===== src/rtl/mux_src_sequencer_if.sv =====
// mux_src_sequencer_if: operand-load / select-control bus between a driver and the mux source sequencer.
// Signals:
//   din_i      [2:0]  operand data shared by both loads
//   load_x_i          level, X <= din_i each edge while high
//   load_y_i          level, Y <= din_i each edge while high
//   toggle_i          manual select request, rising edge acts
//   auto_en_i         level, 1 = automatic dwell alternation
//   x_o, y_o   [2:0]  registered operands to the mux
//   s_o               registered mux select
//   s_change_o        high in exactly the cycles where s_o holds a new value
// Modports: master drives requests, slave is the sequencer.
interface mux_src_sequencer_if;
    logic [2:0] din_i;
    logic       load_x_i;
    logic       load_y_i;
    logic       toggle_i;
    logic       auto_en_i;
    logic [2:0] x_o;
    logic [2:0] y_o;
    logic       s_o;
    logic       s_change_o;
    modport master (
        output din_i, load_x_i, load_y_i, toggle_i, auto_en_i,
        input  x_o, y_o, s_o, s_change_o
    );
    modport slave (
        input  din_i, load_x_i, load_y_i, toggle_i, auto_en_i,
        output x_o, y_o, s_o, s_change_o
    );
endinterface


===== src/rtl/mux_src_sequencer.sv =====
// mux_src_sequencer: loads X/Y operands and drives the 2:1 mux select manually or by dwell-timed alternation.
// Ports:
//   clk    system clock, all state on rising edge
//   rst_n  asynchronous active-low reset
//   bus    mux_src_sequencer_if.slave (din/load/toggle/auto_en in; X/Y/s/s_change out)
// Parameters: DWELL (1..255) cycles s holds each value in AUTO; CNT_W counter width, 2^CNT_W >= DWELL.
// Build option: define MUX_SRC_SYNC_EN to pass toggle, auto_en, load_x, load_y through
// 2-flop synchronizers (adds 2 cycles to every input-to-effect latency; din stays unsynchronized).
module mux_src_sequencer #(
    parameter int DWELL = 4,
    parameter int CNT_W = 8
) (
    input  logic                clk,
    input  logic                rst_n,
    mux_src_sequencer_if.slave  bus
);
    localparam logic [0:0] ST_MANUAL = 1'b0;
    localparam logic [0:0] ST_AUTO   = 1'b1;
    localparam logic [CNT_W-1:0] TERM = CNT_W'(DWELL - 1);

    logic toggle, auto_en, load_x, load_y;

`ifdef MUX_SRC_SYNC_EN
    logic [1:0] tog_sync_q, auto_sync_q, lx_sync_q, ly_sync_q;
    always_ff @(posedge clk or negedge rst_n) begin
        if (!rst_n) begin
            tog_sync_q  <= '0;
            auto_sync_q <= '0;
            lx_sync_q   <= '0;
            ly_sync_q   <= '0;
        end else begin
            tog_sync_q  <= {tog_sync_q[0], bus.toggle_i};
            auto_sync_q <= {auto_sync_q[0], bus.auto_en_i};
            lx_sync_q   <= {lx_sync_q[0], bus.load_x_i};
            ly_sync_q   <= {ly_sync_q[0], bus.load_y_i};
        end
    end
    assign toggle  = tog_sync_q[1];
    assign auto_en = auto_sync_q[1];
    assign load_x  = lx_sync_q[1];
    assign load_y  = ly_sync_q[1];
`else
    assign toggle  = bus.toggle_i;
    assign auto_en = bus.auto_en_i;
    assign load_x  = bus.load_x_i;
    assign load_y  = bus.load_y_i;
`endif

    logic [0:0]       state_q, state_d;
    logic [CNT_W-1:0] cnt_q, cnt_d;
    logic [2:0]       x_q, x_d, y_q, y_d;
    logic             s_q, s_d, chg_q, chg_d, tog_q, tog_rise;

    // tog_q tracks toggle in both states so a level held across an AUTO->MANUAL exit cannot fire late.
    assign tog_rise = toggle & ~tog_q;

    always_comb begin
        state_d = state_q;
        cnt_d   = cnt_q;
        s_d     = s_q;
        chg_d   = 1'b0;
        x_d     = load_x ? bus.din_i : x_q;
        y_d     = load_y ? bus.din_i : y_q;
        if (state_q == ST_MANUAL) begin
            // A toggle on the AUTO entry edge still flips; the dwell count starts from that edge.
            s_d   = s_q ^ tog_rise;
            chg_d = tog_rise;
            if (auto_en) begin
                state_d = ST_AUTO;
                cnt_d   = '0;
            end
        end else if (!auto_en) begin
            // Exit takes priority over a terminal count: s holds.
            state_d = ST_MANUAL;
            cnt_d   = '0;
        end else if (cnt_q == TERM) begin
            s_d   = ~s_q;
            chg_d = 1'b1;
            cnt_d = '0;
        end else begin
            cnt_d = cnt_q + 1'b1;
        end
    end

    always_ff @(posedge clk or negedge rst_n) begin
        if (!rst_n) begin
            state_q <= ST_MANUAL;
            cnt_q   <= '0;
            x_q     <= '0;
            y_q     <= '0;
            s_q     <= 1'b0;
            chg_q   <= 1'b0;
            tog_q   <= 1'b0;
        end else begin
            state_q <= state_d;
            cnt_q   <= cnt_d;
            x_q     <= x_d;
            y_q     <= y_d;
            s_q     <= s_d;
            chg_q   <= chg_d;
            tog_q   <= toggle;
        end
    end

    assign bus.x_o        = x_q;
    assign bus.y_o        = y_q;
    assign bus.s_o        = s_q;
    assign bus.s_change_o = chg_q;
endmodule

===== src/flat_wrapper.sv =====
// flat-port wrapper written by rule: the top's interface ports become plain ports
module mux_src_sequencer_flat 
#(
    parameter int DWELL = 4,
    parameter int CNT_W = 8
)
  (clk, rst_n, bus_din_i, bus_load_x_i, bus_load_y_i, bus_toggle_i, bus_auto_en_i, bus_x_o, bus_y_o, bus_s_o, bus_s_change_o);
  mux_src_sequencer_if bus_i ();
  input  logic clk;
  input  logic rst_n;
  input wire logic [$bits(bus_i.din_i)-1:0] bus_din_i;
  input wire logic [$bits(bus_i.load_x_i)-1:0] bus_load_x_i;
  input wire logic [$bits(bus_i.load_y_i)-1:0] bus_load_y_i;
  input wire logic [$bits(bus_i.toggle_i)-1:0] bus_toggle_i;
  input wire logic [$bits(bus_i.auto_en_i)-1:0] bus_auto_en_i;
  output wire logic [$bits(bus_i.x_o)-1:0] bus_x_o;
  output wire logic [$bits(bus_i.y_o)-1:0] bus_y_o;
  output wire logic [$bits(bus_i.s_o)-1:0] bus_s_o;
  output wire logic [$bits(bus_i.s_change_o)-1:0] bus_s_change_o;
  assign bus_i.din_i = bus_din_i;
  assign bus_i.load_x_i = bus_load_x_i;
  assign bus_i.load_y_i = bus_load_y_i;
  assign bus_i.toggle_i = bus_toggle_i;
  assign bus_i.auto_en_i = bus_auto_en_i;
  assign bus_x_o = bus_i.x_o;
  assign bus_y_o = bus_i.y_o;
  assign bus_s_o = bus_i.s_o;
  assign bus_s_change_o = bus_i.s_change_o;
  mux_src_sequencer #(.DWELL(DWELL), .CNT_W(CNT_W)) u_core (.clk(clk), .rst_n(rst_n), .bus(bus_i));
endmodule

===== config.mk =====
export PLATFORM = ihp-sg13g2
export DESIGN_NAME = mux_src_sequencer_flat
export DESIGN_NICKNAME = d
export VERILOG_FILES = /design/src/rtl/mux_src_sequencer_if.sv /design/src/rtl/mux_src_sequencer.sv /design/src/flat_wrapper.sv
export SDC_FILE = /design/constraint.sdc
export NUM_CORES = 1
export LEC_CHECK = 0
export ABC_AREA = 1
export BUFFER_PORTS_ARGS = -buffer_cell sg13g2_buf_2
export CORE_AREA = 25 25 88 91
export CTS_CLUSTER_DIAMETER = 80
export CTS_CLUSTER_SIZE = 4
export DETAILED_ROUTE_END_ITERATION = 8
export DIE_AREA = 0 0 113 116
export PLACE_DENSITY = 0.65
export SKIP_CTS_REPAIR_TIMING = 1
export SLEW_MARGIN = 20
export SYNTH_ARGS = -nofsm -noshare
export SYNTH_HDL_FRONTEND = slang
export SYNTH_SLANG_ARGS = --single-unit

===== constraint.sdc =====
create_clock -name clk -period 1 [get_ports clk]
set_input_delay 0 -clock clk [delete_from_list [all_inputs] [get_ports clk]]
set_output_delay 0 -clock clk [all_outputs]
set_load 0.005 [all_outputs]

==> results.md, run 1 <==
Outcome:
- The run finished with clean final reports.

Hold path:
- In this run the most critical hold path is launched from bus_load_x_i.
- The tightest min-delay check is of the input port to register type.

STA:
- The worst pin sits at a relative slew slack of 90.6%.
- The number of max-fanout violations in the final report was 0.
- For this run, the top clock speed supported by timing is 1.13 GHz.
- Setup repair after global routing left no endpoint under its margin.
- The maximum clock skew at final layout is 0.00339 ns.
- At the pin with the least slew margin, the transition time is 0.235 ns.
- The total count of hold-check failures in the final report is 0.
- After layout, the worst path uses 88.8% of the clock period.
- The final critical-path required period is 0.888 ns.
- The least setup slack across all paths after layout is 0.112 ns.
- The max-slew violation total from the final report came to 0.
- The setup TNS after final layout is 0 ns.
- The total setup violations reported at the end of the flow is 0.

Synth:
- The count of warnings emitted by yosys is 1.
- In the post-synthesis netlist, the biggest area contributors are sg13g2_dfrbpq_1 (63%), sg13g2_mux2_1 (7.7%), sg13g2_nor2_1 (4.6%).
- The area fraction in compound gates after synthesis is 7.99%.
- The portion of synthesized area spent on multiplexers is 7.73%.
- In this run the cell area of the synthesized design comes to 1410 µm².
- The per-instance average area after synthesis is 18.8 µm².
- The net count after synthesis is 84.
- Of the post-synthesis cell area, the dominant cell type holds 62.6%.
- The synthesized flop and latch total is 18.
- By area, the combinational part of the netlist is dominated by simple AND/OR/NAND/NOR gates.
- The cell count after synthesis came out at 75.
- Of all cell types, the one taking the most synthesized area is sg13g2_dfrbpq_1.
- Of the total synthesized cell area, the portion taken by AND, OR, NAND and NOR gates is 16.8%.
- The sequential share of the synthesized area is 62.6%.
- The unique cell type count in the Yosys netlist is 15.
- The xor and xnor area share after synthesis is 1.03%.

Clock tree:
- After clock tree synthesis, the clock-pin slew on the worst setup and hold paths is 0.05 ns.
- The number of buffers added by the clock tree synthesis step is 5.
- No sink is reached through more buffers than the 2 on the longest clock path.
- The clock net sink count is 18.
- The H-tree was split into 2 levels.
- TritonCTS built the clock tree.
- CTS placed an instance of sg13g2_buf_2 at the clock tree root.
- Clock latency on the worst-skew pair, taken at its later pin, is 0.19 ns.

Die:
- The I/O pin count is 17.
- In this run the standard cell core region covers 4010 µm².
- For this floorplan the total number of well-tap instances is 0.
- For this configuration, the core starts out at a cell density of 35.1%.
- In this run the core area contains 17 standard-cell rows.
- The floorplan step defined a die boundary enclosing 13100 µm².
- The floorplan die height is 116 µm.
- The width of the die is 113 µm.

Routing:
- The length of routed Metal4 wiring is 10 µm.
- In this run, the number of DRC markers left after iteration 0 of detailed routing was 43.
- The post-detailed-route DRC marker count is 0.
- The detail route stage leaves a number of antenna-violating nets equal to 0.
- The Metal2 wire length is 1.62 mm.
- The overall routed net length is 2.46 mm.
- Using the TritonRoute via totals, the vias-per-cell ratio works out to 5.48.
- The first-pass detailed-route iteration total is 4.
- The routed wire length per instance is 22.8 µm.
- The Metal3 wirelength from detailed routing is 833 µm.
- The total via count after detailed routing is 592.

Final layout:
- The area of the multi-input gates is 472 µm².
- Counting the fill cells in the layout gives 253.
- For this run, the share of the core covered by cells in the final layout is 43.3%.
- 0 antenna diodes ended up in the layout.
- Of the cells placed in the final design, the portion with a size suffix greater than 1 is 22.2%.
- From synthesis to final layout, the design area changed by 23.3%.
- The cell area after layout is 1740 µm².
- The final net count is 117.
- The total area of sequential cells is 882 µm².

Job:
- Across the run, the number of max-cap violations was 0.

Setup path:
- The beginning of the worst register-to-register path is u_core.cnt_q[0]$_DFFE_PN0P_.
- The worst setup path is launched from a register.
- The worst endpoint data arrival time is 0.96 ns.
- The first element of the critical path is u_core.cnt_q[0]$_DFFE_PN0P_.
- STA classifies the critical path endpoint as a register.
- In this run the worst path has a maximum fanout of 4.
- The setup path with the least slack is of type register to register.
- At the worst endpoint, the required time is 1.07 ns.

Global route:
- The via count of the first global-routing pass came to 595.
- The global-route congestion overflow total is 0.
- Entering global routing, the biggest net connects 9 pins.
- The total track usage is 2.86%.
- The wire length of the first global-routing pass is 3.85 mm.
- The initial antenna violation count was 0.

Power and ir drop:
- Dividing total power by cell area gives a power density of 825 nW/µm².
- The worst-case IR drop observed on VDD is 3.10 mV.
- The cell leakage power is 149 nW.

Place:
- Before CTS, the worst setup slack after placement is 0.137 ns.
- The congestion estimate from routability-driven global placement came to 0.475.
- The placement-stage cell area is 1580 µm².
- The detailed placement HPWL is 1.93 mm.
- During placement, the flow inserted port buffers numbering 16.
==> metrics by stage <==
step	total power, W	hold slack (ns)	instances
floorplan	0.00111	0.0322	75
global placement	0.00117	0.100	95
detailed placement	0.00118	0.0997	95
CTS	0.00143	-0.107	102
global route	0.00149	0.0267	108
finish	0.00143	0.0440	108
==> layer usage <==
metal / global-route usage [%] / share of wire, % / vias to the layer above
Metal1: - / - / 326
Metal2: 8.44 / 66 / 260
Metal3: 3.53 / 34 / 6
Metal4: 0 / 0.41 / 0
Metal5: 0 / 0 / -
==> flip-flops by register name (all words and copies together) (netlist names) <==
signal	count
u_core.bus.y_o	3
u_core.bus.x_o	3
u_core.state_q	1
u_core.tog_q	1
u_core.bus.s_o	1
u_core.cnt_q	8
u_core.bus.s_change_o	1
==> worst max-delay path, stage by stage, from the launching register on <==
cell and delay, ns:
sg13g2_dfrbpq_1 0.22, sg13g2_nand2_2 0.09, sg13g2_inv_1 0.07, sg13g2_nand3_1 0.08, sg13g2_nor2_1 0.10, sg13g2_nand2_1 0.06, sg13g2_nand2b_1 0.06, sg13g2_xor2_1 0.09
==> report_power, final <==
group / switching, W / internal, W
sequential: 0.0000207 / 0.00103
clock: 0.000151 / 0.000105
combinational: 0.0000529 / 0.0000750
==> layout make-up <==
cell class                 instances  area share (%)
sequential                        18            50.8
timing repair buffer              26            15.7
inverter                          10            3.13
multi-input combinational         47            27.2
clock buffer                       5            2.61
clock inverter                     2           0.627
==> kinds of logic (layout without fill, tap and decap cells) <==
kind of cell,count (synthesis),count (layout)
mux,6,6
simple gates,28,28
compound gates,12,12
xor+xnor,1,1
flops,18,18
buf+inv,10,43
==> cells in the mapped netlist, drive strengths merged <==
library cell and count:
nor2b 1, nand2b 1, mux2 6, nand3 4, o21ai 6, nor3 4, nor2 9, xor2 1
dfrbpq 18, a21o 1, nand2 9, inv 10, a21oi 5
==> worst paths after layout <==
| path | end | slack (ns) | cells past startpoint |
|---|---|---|---|
| max | u_core.bus.s_o$_DFFE_PN0P_ | 0.11 | 7 |
| min | u_core.bus.x_o[2]$_DFFE_PN0P_ | 0.04 | 2 |
| max reg2reg | u_core.bus.s_o$_DFFE_PN0P_ | 0.11 | 7 |
| min reg2reg | u_core.bus.s_o$_DFFE_PN0P_ | 0.29 | 1 |
| max in group asynchronous | u_core.bus.x_o[2]$_DFFE_PN0P_ | 0.34 | 3 |
| min in group asynchronous | u_core.cnt_q[0]$_DFFE_PN0P_ | 0.37 | 2 |
==> placed cells by master (no fill, tap or decap), drive strengths merged <==
master / instances
nor2: 9
dfrbpq: 18
o21ai: 6
a21oi: 5
a21o: 1
buf: 25
nand2: 9
nand3: 4
nor3: 4
nand2b: 1
inv: 12
nor2b: 1
dlygate4sd3: 6
mux2: 6
xor2: 1
Power figures use the tool's default switching activity.
==> run 2, diff against run 1 <==
RECOVER_POWER = 50   (was default)
SETUP_SLACK_MARGIN = 0.2   (was default)
==> results.md, run 2 (same netlist as run 1, synthesis figures left out) <==
Outcome:
- The run finished with clean final reports.

Setup path:
- Along the worst path, the maximum fanout reaches 3.
- STA classifies the critical path endpoint as a register.
- The worst register-to-register path has a setup slack of 0.18 ns.
- The worst endpoint data arrival time is 0.89 ns.
- The critical path goes through nand2_2, nor3_2, nand3_1, nand2_1, nand2_2, nand2_1, nand2_1.
- On the worst path, the slowest cell contributes a delay of 0.21 ns.
- The cell seen most often among critical-path stages is sg13g2_nand2_1.
- The required time of the worst setup path is 1.08 ns.
- The number of buffers and inverters on the critical path is 0.
- For this design, the slowest cell found on the critical path is sg13g2_dfrbpq_2.
- The kind of cell adding the most delay to the critical path is simple AND/OR/NAND/NOR gates.
- By startpoint and endpoint, the worst setup path is classified as register to register.
- The critical path launch point type is a register.

Routing:
- The overall routed net length is 2.57 mm.
- Summing over every cut layer, the via total after detailed routing is 599.
- The routed wire length per instance is 23.2 µm.
- After detailed routing, the number of remaining DRC violations is 0.
- The detail route stage leaves a number of antenna-violating nets equal to 0.
- The first-pass detailed-route iteration total is 3.
- The first-iteration detailed-routing DRC count is 70.
- Using the TritonRoute via totals, the vias-per-cell ratio works out to 5.40.

Die:
- The core region is 4010 µm².
- The floorplan die height is 116 µm.
- 17 I/O pins were placed.
- The flow inserted 0 tap cells.
- The area of the die is 13100 µm².
- Once the floorplan was initialized, standard cells occupied 35.1% of the core.
- The width of the die is 113 µm.
- The initialized floorplan defines 17 standard-cell rows.

Clock tree:
- The clock net sink count is 18.
- Counting along the longest clock path gives a buffer depth of 2.
- Clock tree synthesis inserted a total of 5 buffers.
- The TritonCTS clock tree is built.
- The buffer cell driving the clock tree root is sg13g2_buf_2.
- The clock-pin slew on the worst setup and hold paths is 0.06 ns.
- The level count of the clock H-tree is 2.
- The insertion delay of the later-clocked pin in the worst-skew pair is 0.19 ns.

Final layout:
- In the layout the commonest cells are sg13g2_buf_2 (19), sg13g2_dfrbpq_1 (14), sg13g2_buf_1 (12).
- The number of antenna repair diodes is 0.
- The largest register by flop count is u_core.cnt_q.
- After the last flow step, the layout net total stands at 119.
- Cells with a size suffix above 1 make up 27.0% of the layout.
- Relative to the synthesized area, the layout overhead comes to 23.8%.
- The core occupancy in the finished layout is 43.5%.
- The most common cell after layout, fill and taps aside is sg13g2_buf_2.
- The number of flip-flops under the largest register name is 8.

Place:
- Detailed placement finished with a half-perimeter wire length of 1.89 mm.
- At the end of routability-driven placement, the weighted congestion stood at 0.475.
- The count of buffers inserted at the top-level ports is 16.
- The setup slack after placement is 0.172 ns.

STA:
- The total count of hold-check failures in the final report is 0.
- The maximum clock skew at final layout is 0.00731 ns.
- Setup slack closes at 0.182 ns.
- Setup repair after global routing could not meet its margin everywhere.
- The final clock period utilization by the worst path is 81.8%.
- The worst hold margin is 0.0142 ns.
- Setup violations remaining at the end of the flow were counted as 0.
- The setup TNS after final layout is 0 ns.
- Derived from the worst setup path, the maximum achievable clock frequency is 1.22 GHz.
- Measured against its own limit, the worst slew margin works out to 90.6%.
- The max-slew violation total from the final report is 0.
- The final critical-path required period is 0.818 ns.
- The transition at the pin with the smallest max-transition slack is 0.236 ns.
- The number of max-fanout violations in the final report is 0.

Hold path:
- The tightest min-delay check is of the input port to register type.

Power and ir drop:
- VDD sags by at most 3.04 mV.
- For this design the static power due to leakage is 146 nW.
- In this run the power density over the cells is 831 nW/µm².

Global route:
- The wire length of the first global-routing pass is 3.86 mm.
- The via count of the first global-routing pass was 593.
- The initial antenna violation count is 0.
- The pin count of the biggest net entering global routing is 9.
- The global-route congestion overflow total is 0.
- Global routing used 2.82% of the available tracks across all layers.

Job:
- The max capacitance violation total is 0.
run 2: path summary, 6_finish.rpt:
kind | from | end | cells after the start
setup / recovery | u_core.cnt_q[1]$_DFFE_PN0P_ | u_core.cnt_q[7]$_DFFE_PN0P_ | 7
hold reg to reg | u_core.bus.s_o$_DFFE_PN0P_ | u_core.bus.s_o$_DFFE_PN0P_ | 1
max in group asynchronous | rst_n | u_core.bus.x_o[2]$_DFFE_PN0P_ | 2
hold / removal | bus_din_i[2] | u_core.bus.y_o[2]$_DFFE_PN0P_ | 2
min in group asynchronous | rst_n | u_core.state_q$_DFF_PN0_ | 1
setup reg to reg | u_core.cnt_q[1]$_DFFE_PN0P_ | u_core.cnt_q[7]$_DFFE_PN0P_ | 7
run 2: metrics by stage:
step                      power [W]  std cells  area, µm²
after CTS                   0.00145        103       1650
after global routing        0.00150        111       1740
after global placement      0.00118         95       1580
after floorplan             0.00111         75       1410
final                       0.00145        111       1740
after detailed placement    0.00118         95       1580
run 2: where the power goes:
part	internal, W	switching, W
logic	0.0000707	0.0000547
clock network	0.000116	0.000159
registers	0.00103	0.0000198
run 2: area by class of cell:
| class | instances | area [µm²] |
|---|---|---|
| Fill cell | 260 | 2270 |
| Sequential cell | 18 | 889 |
| Multi-Input combinational cell | 47 | 475 |
| Timing Repair Buffer | 28 | 256 |
| Inverter | 10 | 59.9 |
| Clock buffer | 6 | 52.6 |
| Clock inverter | 2 | 10.9 |
run 2: per-layer routing:
layer	vias to the layer above	wire [µm]	GRT usage, %
Metal5	-	0	0
Metal4	0	23	0
Metal3	6	902	3.58
Metal2	261	1650	8.16
Metal1	332	-	-
==> run 3, diff against run 2 <==
ABC_AREA = 0   (was 1)
PLACE_DENSITY = 0.66   (was 0.65)
clock period = 0.8 ns   (was 1 ns; I/O delays follow)
==> results.md, run 3 <==
STA:
- The headroom to the max-slew limit is 90.7%.
- Setup violations remaining at the end of the flow were counted as 4.
- Setup repair after global routing could not meet its margin everywhere.
- Timing would allow up to 1.16 GHz.
- Setup slack on the critical path of the routed design comes to -0.0656 ns.
- At the pin with the least slew margin, the transition time is 0.233 ns.
- The number of max-fanout violations in the final report was 0.
- In the finished design, the share of the clock period the worst path needs comes to 108%.
- The worst hold margin is 0.0282 ns.
- The max-slew violation total from the final report was 0.
- The maximum clock skew at final layout is 0.0149 ns.
- The final critical-path required period is 0.866 ns.
- The total count of hold-check failures in the final report is 0.

Routing:
- Using the TritonRoute via totals, the vias-per-cell ratio works out to 5.40.
- The routed design has 2.88 mm of wire.
- The routed wire length per instance is 24.0 µm.
- The first-iteration detailed-routing DRC count is 79.
- The first-pass detailed-route iteration total is 4.
- Once detail routing completed, the nets flagged for antenna violations numbered 0.
- The post-detailed-route DRC marker count is 0.
- The total via count after detailed routing is 648.

Place:
- During placement, the flow inserted port buffers numbering 16.
- The detailed placement HPWL is 2.05 mm.
- The congestion estimate from routability-driven global placement came to 0.467.
- At the placement stage, the worst setup path has a slack of -0.0132 ns.

Clock tree:
- The TritonCTS clock tree is built.
- The insertion delay of the later-clocked pin in the worst-skew pair is 0.20 ns.
- The clock net sink count is 18.
- The longest clock path from root to sink contains 2 buffers.
- The buffer cell driving the clock tree root is sg13g2_buf_2.
- The level count of the clock H-tree is 2.
- In this run, CTS created clock tree buffers numbering 5.
- Clock-pin slew was measured on the worst setup and hold paths at 0.07 ns.

Final layout:
- The repair_antennas step left the layout with diodes totalling 0.
- The relative area change from synthesis to final layout is 39.5%.
- The largest register by flop count is u_core.cnt_q.
- The most common cell after layout, fill and taps aside is sg13g2_buf_2.
- The final net count is 128.
- In the layout the commonest cells are sg13g2_buf_2 (22), sg13g2_buf_1 (18), sg13g2_o21ai_1 (10), sg13g2_dfrbpq_1 (10), sg13g2_dfrbpq_2 (8).
- In the final layout, the share of cells above drive strength 1 is 36.7%.
- For this run, the share of the core covered by cells in the final layout is 49.5%.
- The register with the most flip-flops in the layout has 8 of them.

Die:
- The area of the die is 13100 µm².
- The floorplan step set the die height to 116 µm.
- In this run the count of I/O pins placed on the die edge is 17.
- The width of the die is 113 µm.
- The initial standard-cell utilization of the core is 35.5%.
- The site row count is 17.
- In this run the standard cell core region covers 4010 µm².
- Across the placement rows, the number of tap cells is 0.

Synth:
- The count of warnings emitted by yosys is 1.
- The synthesized flop and latch total is 18.
- The biggest area contributor in the post-synthesis netlist is sg13g2_dfrbpq_1.
- Counting instances in the post-synthesis netlist gives the leading cell types as sg13g2_dfrbpq_1 (18), sg13g2_o21ai_1 (10), sg13g2_nand2_1 (8), sg13g2_mux2_1 (6), sg13g2_nor2_1 (5).
- The fraction of post-synthesis cell area in the top cell type by area is 62.0%.
- After technology mapping, the gate count stands at 70.
- For this run, the register share of the synthesized area comes to 62.0%.
- The most common cell in the synthesized netlist is sg13g2_dfrbpq_1.
- Synthesis produced a netlist with a net count of 79.
- The summed instance area of the synthesized netlist is 1420 µm².
- The unique cell type count in the Yosys netlist is 20.
- The per-instance average area after synthesis is 20.3 µm².
- The leading register cell type out of synthesis is sg13g2_dfrbpq_1.
- By area the synthesized netlist is led by sg13g2_dfrbpq_1 (62%), sg13g2_mux2_1 (7.7%), sg13g2_o21ai_1 (6.4%).

Setup path:
- The largest single stage delay on the critical path is 0.21 ns.
- Among all stages on the critical path, the largest delay is contributed by sg13g2_dfrbpq_2.
- The critical setup path kind is register to register.
- The required time of the worst setup path is 0.86 ns.
- The maximum fanout encountered on the critical timing path is 4.
- The worst setup path is launched from a register.
- STA classifies the critical path endpoint as a register.
- Grouping stages by cell kind, the critical path spends the most delay in simple AND/OR/NAND/NOR gates.
- Together, buffers and inverters on the worst path number 0.
- The signal on the critical path passes through nor4_2, nor2b_2, a21o_1, xor2_1.
- The worst endpoint data arrival time is 0.93 ns.

Job:
- Max-cap violations in this run came to 0.

Outcome:
- The checks that failed: setup timing.
- The flow ran to the end, but the final reports show violations.

Global route:
- The total track usage is 3.03%.
- Entering global routing, the biggest net connects 9 pins.
- The wire length of the first global-routing pass is 4.15 mm.
- The initial antenna violation count is 0.
- The global-route congestion overflow total is 0.
- The via count of the first global-routing pass is 624.

Power and ir drop:
- The areal power density over the cells is 936 nW/µm².
- The peak supply drop is 4.43 mV.
- The cell leakage power is 140 nW.

Hold path:
- The path class of the lowest-slack min-delay path is input port to register.
run 3: changes by cell type after synthesis, moves of 2 or more:
cell	change
sg13g2_nand2_2	-2
sg13g2_and2_1	+2
sg13g2_inv_1	-9
sg13g2_nor2_1	-4
sg13g2_o21ai_1	+4
sg13g2_a21oi_1	-2
run 3: worst paths after layout:
path	endpoint	slack [ns]	start	cells after the start
setup / recovery	u_core.bus.s_o$_DFFE_PN0P_	-0.07	u_core.cnt_q[4]$_DFFE_PN0P_	4
hold / removal	u_core.bus.y_o[2]$_DFFE_PN0P_	0.03	bus_load_y_i	2
setup reg to reg	u_core.bus.s_o$_DFFE_PN0P_	-0.07	u_core.cnt_q[4]$_DFFE_PN0P_	4
hold reg to reg	u_core.bus.s_o$_DFFE_PN0P_	0.30	u_core.bus.s_o$_DFFE_PN0P_	1
max in group asynchronous	u_core.bus.x_o[2]$_DFFE_PN0P_	0.38	rst_n	2
min in group asynchronous	u_core.state_q$_DFF_PN0_	0.23	rst_n	2
run 3: cell families (layout without fill, tap and decap cells):
family	count (synthesis)	after routing	share of synthesized area, %
and+or+nand+nor	26	26	15.6
DFF	18	18	62.0
AOI/OAI and AO/OA	14	14	9.18
muxes	6	6	7.65
xor gates and xnor gates	3	3	3.06
buffers and inverters	3	53	2.55
run 3: report_power, final:
part	switching (W)	internal [W]
Combinational	0.0000763	0.000111
Sequential	0.0000259	0.00129
Clock	0.000213	0.000146
Total	0.000315	0.00154
run 3: cell type report:
class	count	area [µm²]
sequential	18	896
timing repair buffer	44	470
clock buffer	6	52.6
multi-input combinational	49	550
clock inverter	2	10.9
inverter	1	5.44
fill	231	2020
run 3: through the flow:
stage / instance area [µm²] / instances / power (W) / setup TNS (ns)
2_1_floorplan: 1470 / 70 / 0.00139 / -0.0207
3_3_place_gp: 1700 / 102 / 0.00148 / -0.00431
3_5_place_dp: 1700 / 102 / 0.00148 / -0.0281
4_1_cts: 1760 / 110 / 0.00183 / -0.120
5_1_grt: 1980 / 120 / 0.00193 / -0.448
6_report: 1980 / 120 / 0.00186 / -0.169
run 3: metal layers:
metal / wire [µm] / track usage [%] / up-vias
Metal4: 86 / 0 / 0
Metal5: 0 / 0 / -
Metal3: 950 / 3.70 / 13
Metal2: 1850 / 8.97 / 281
Metal1: - / - / 354
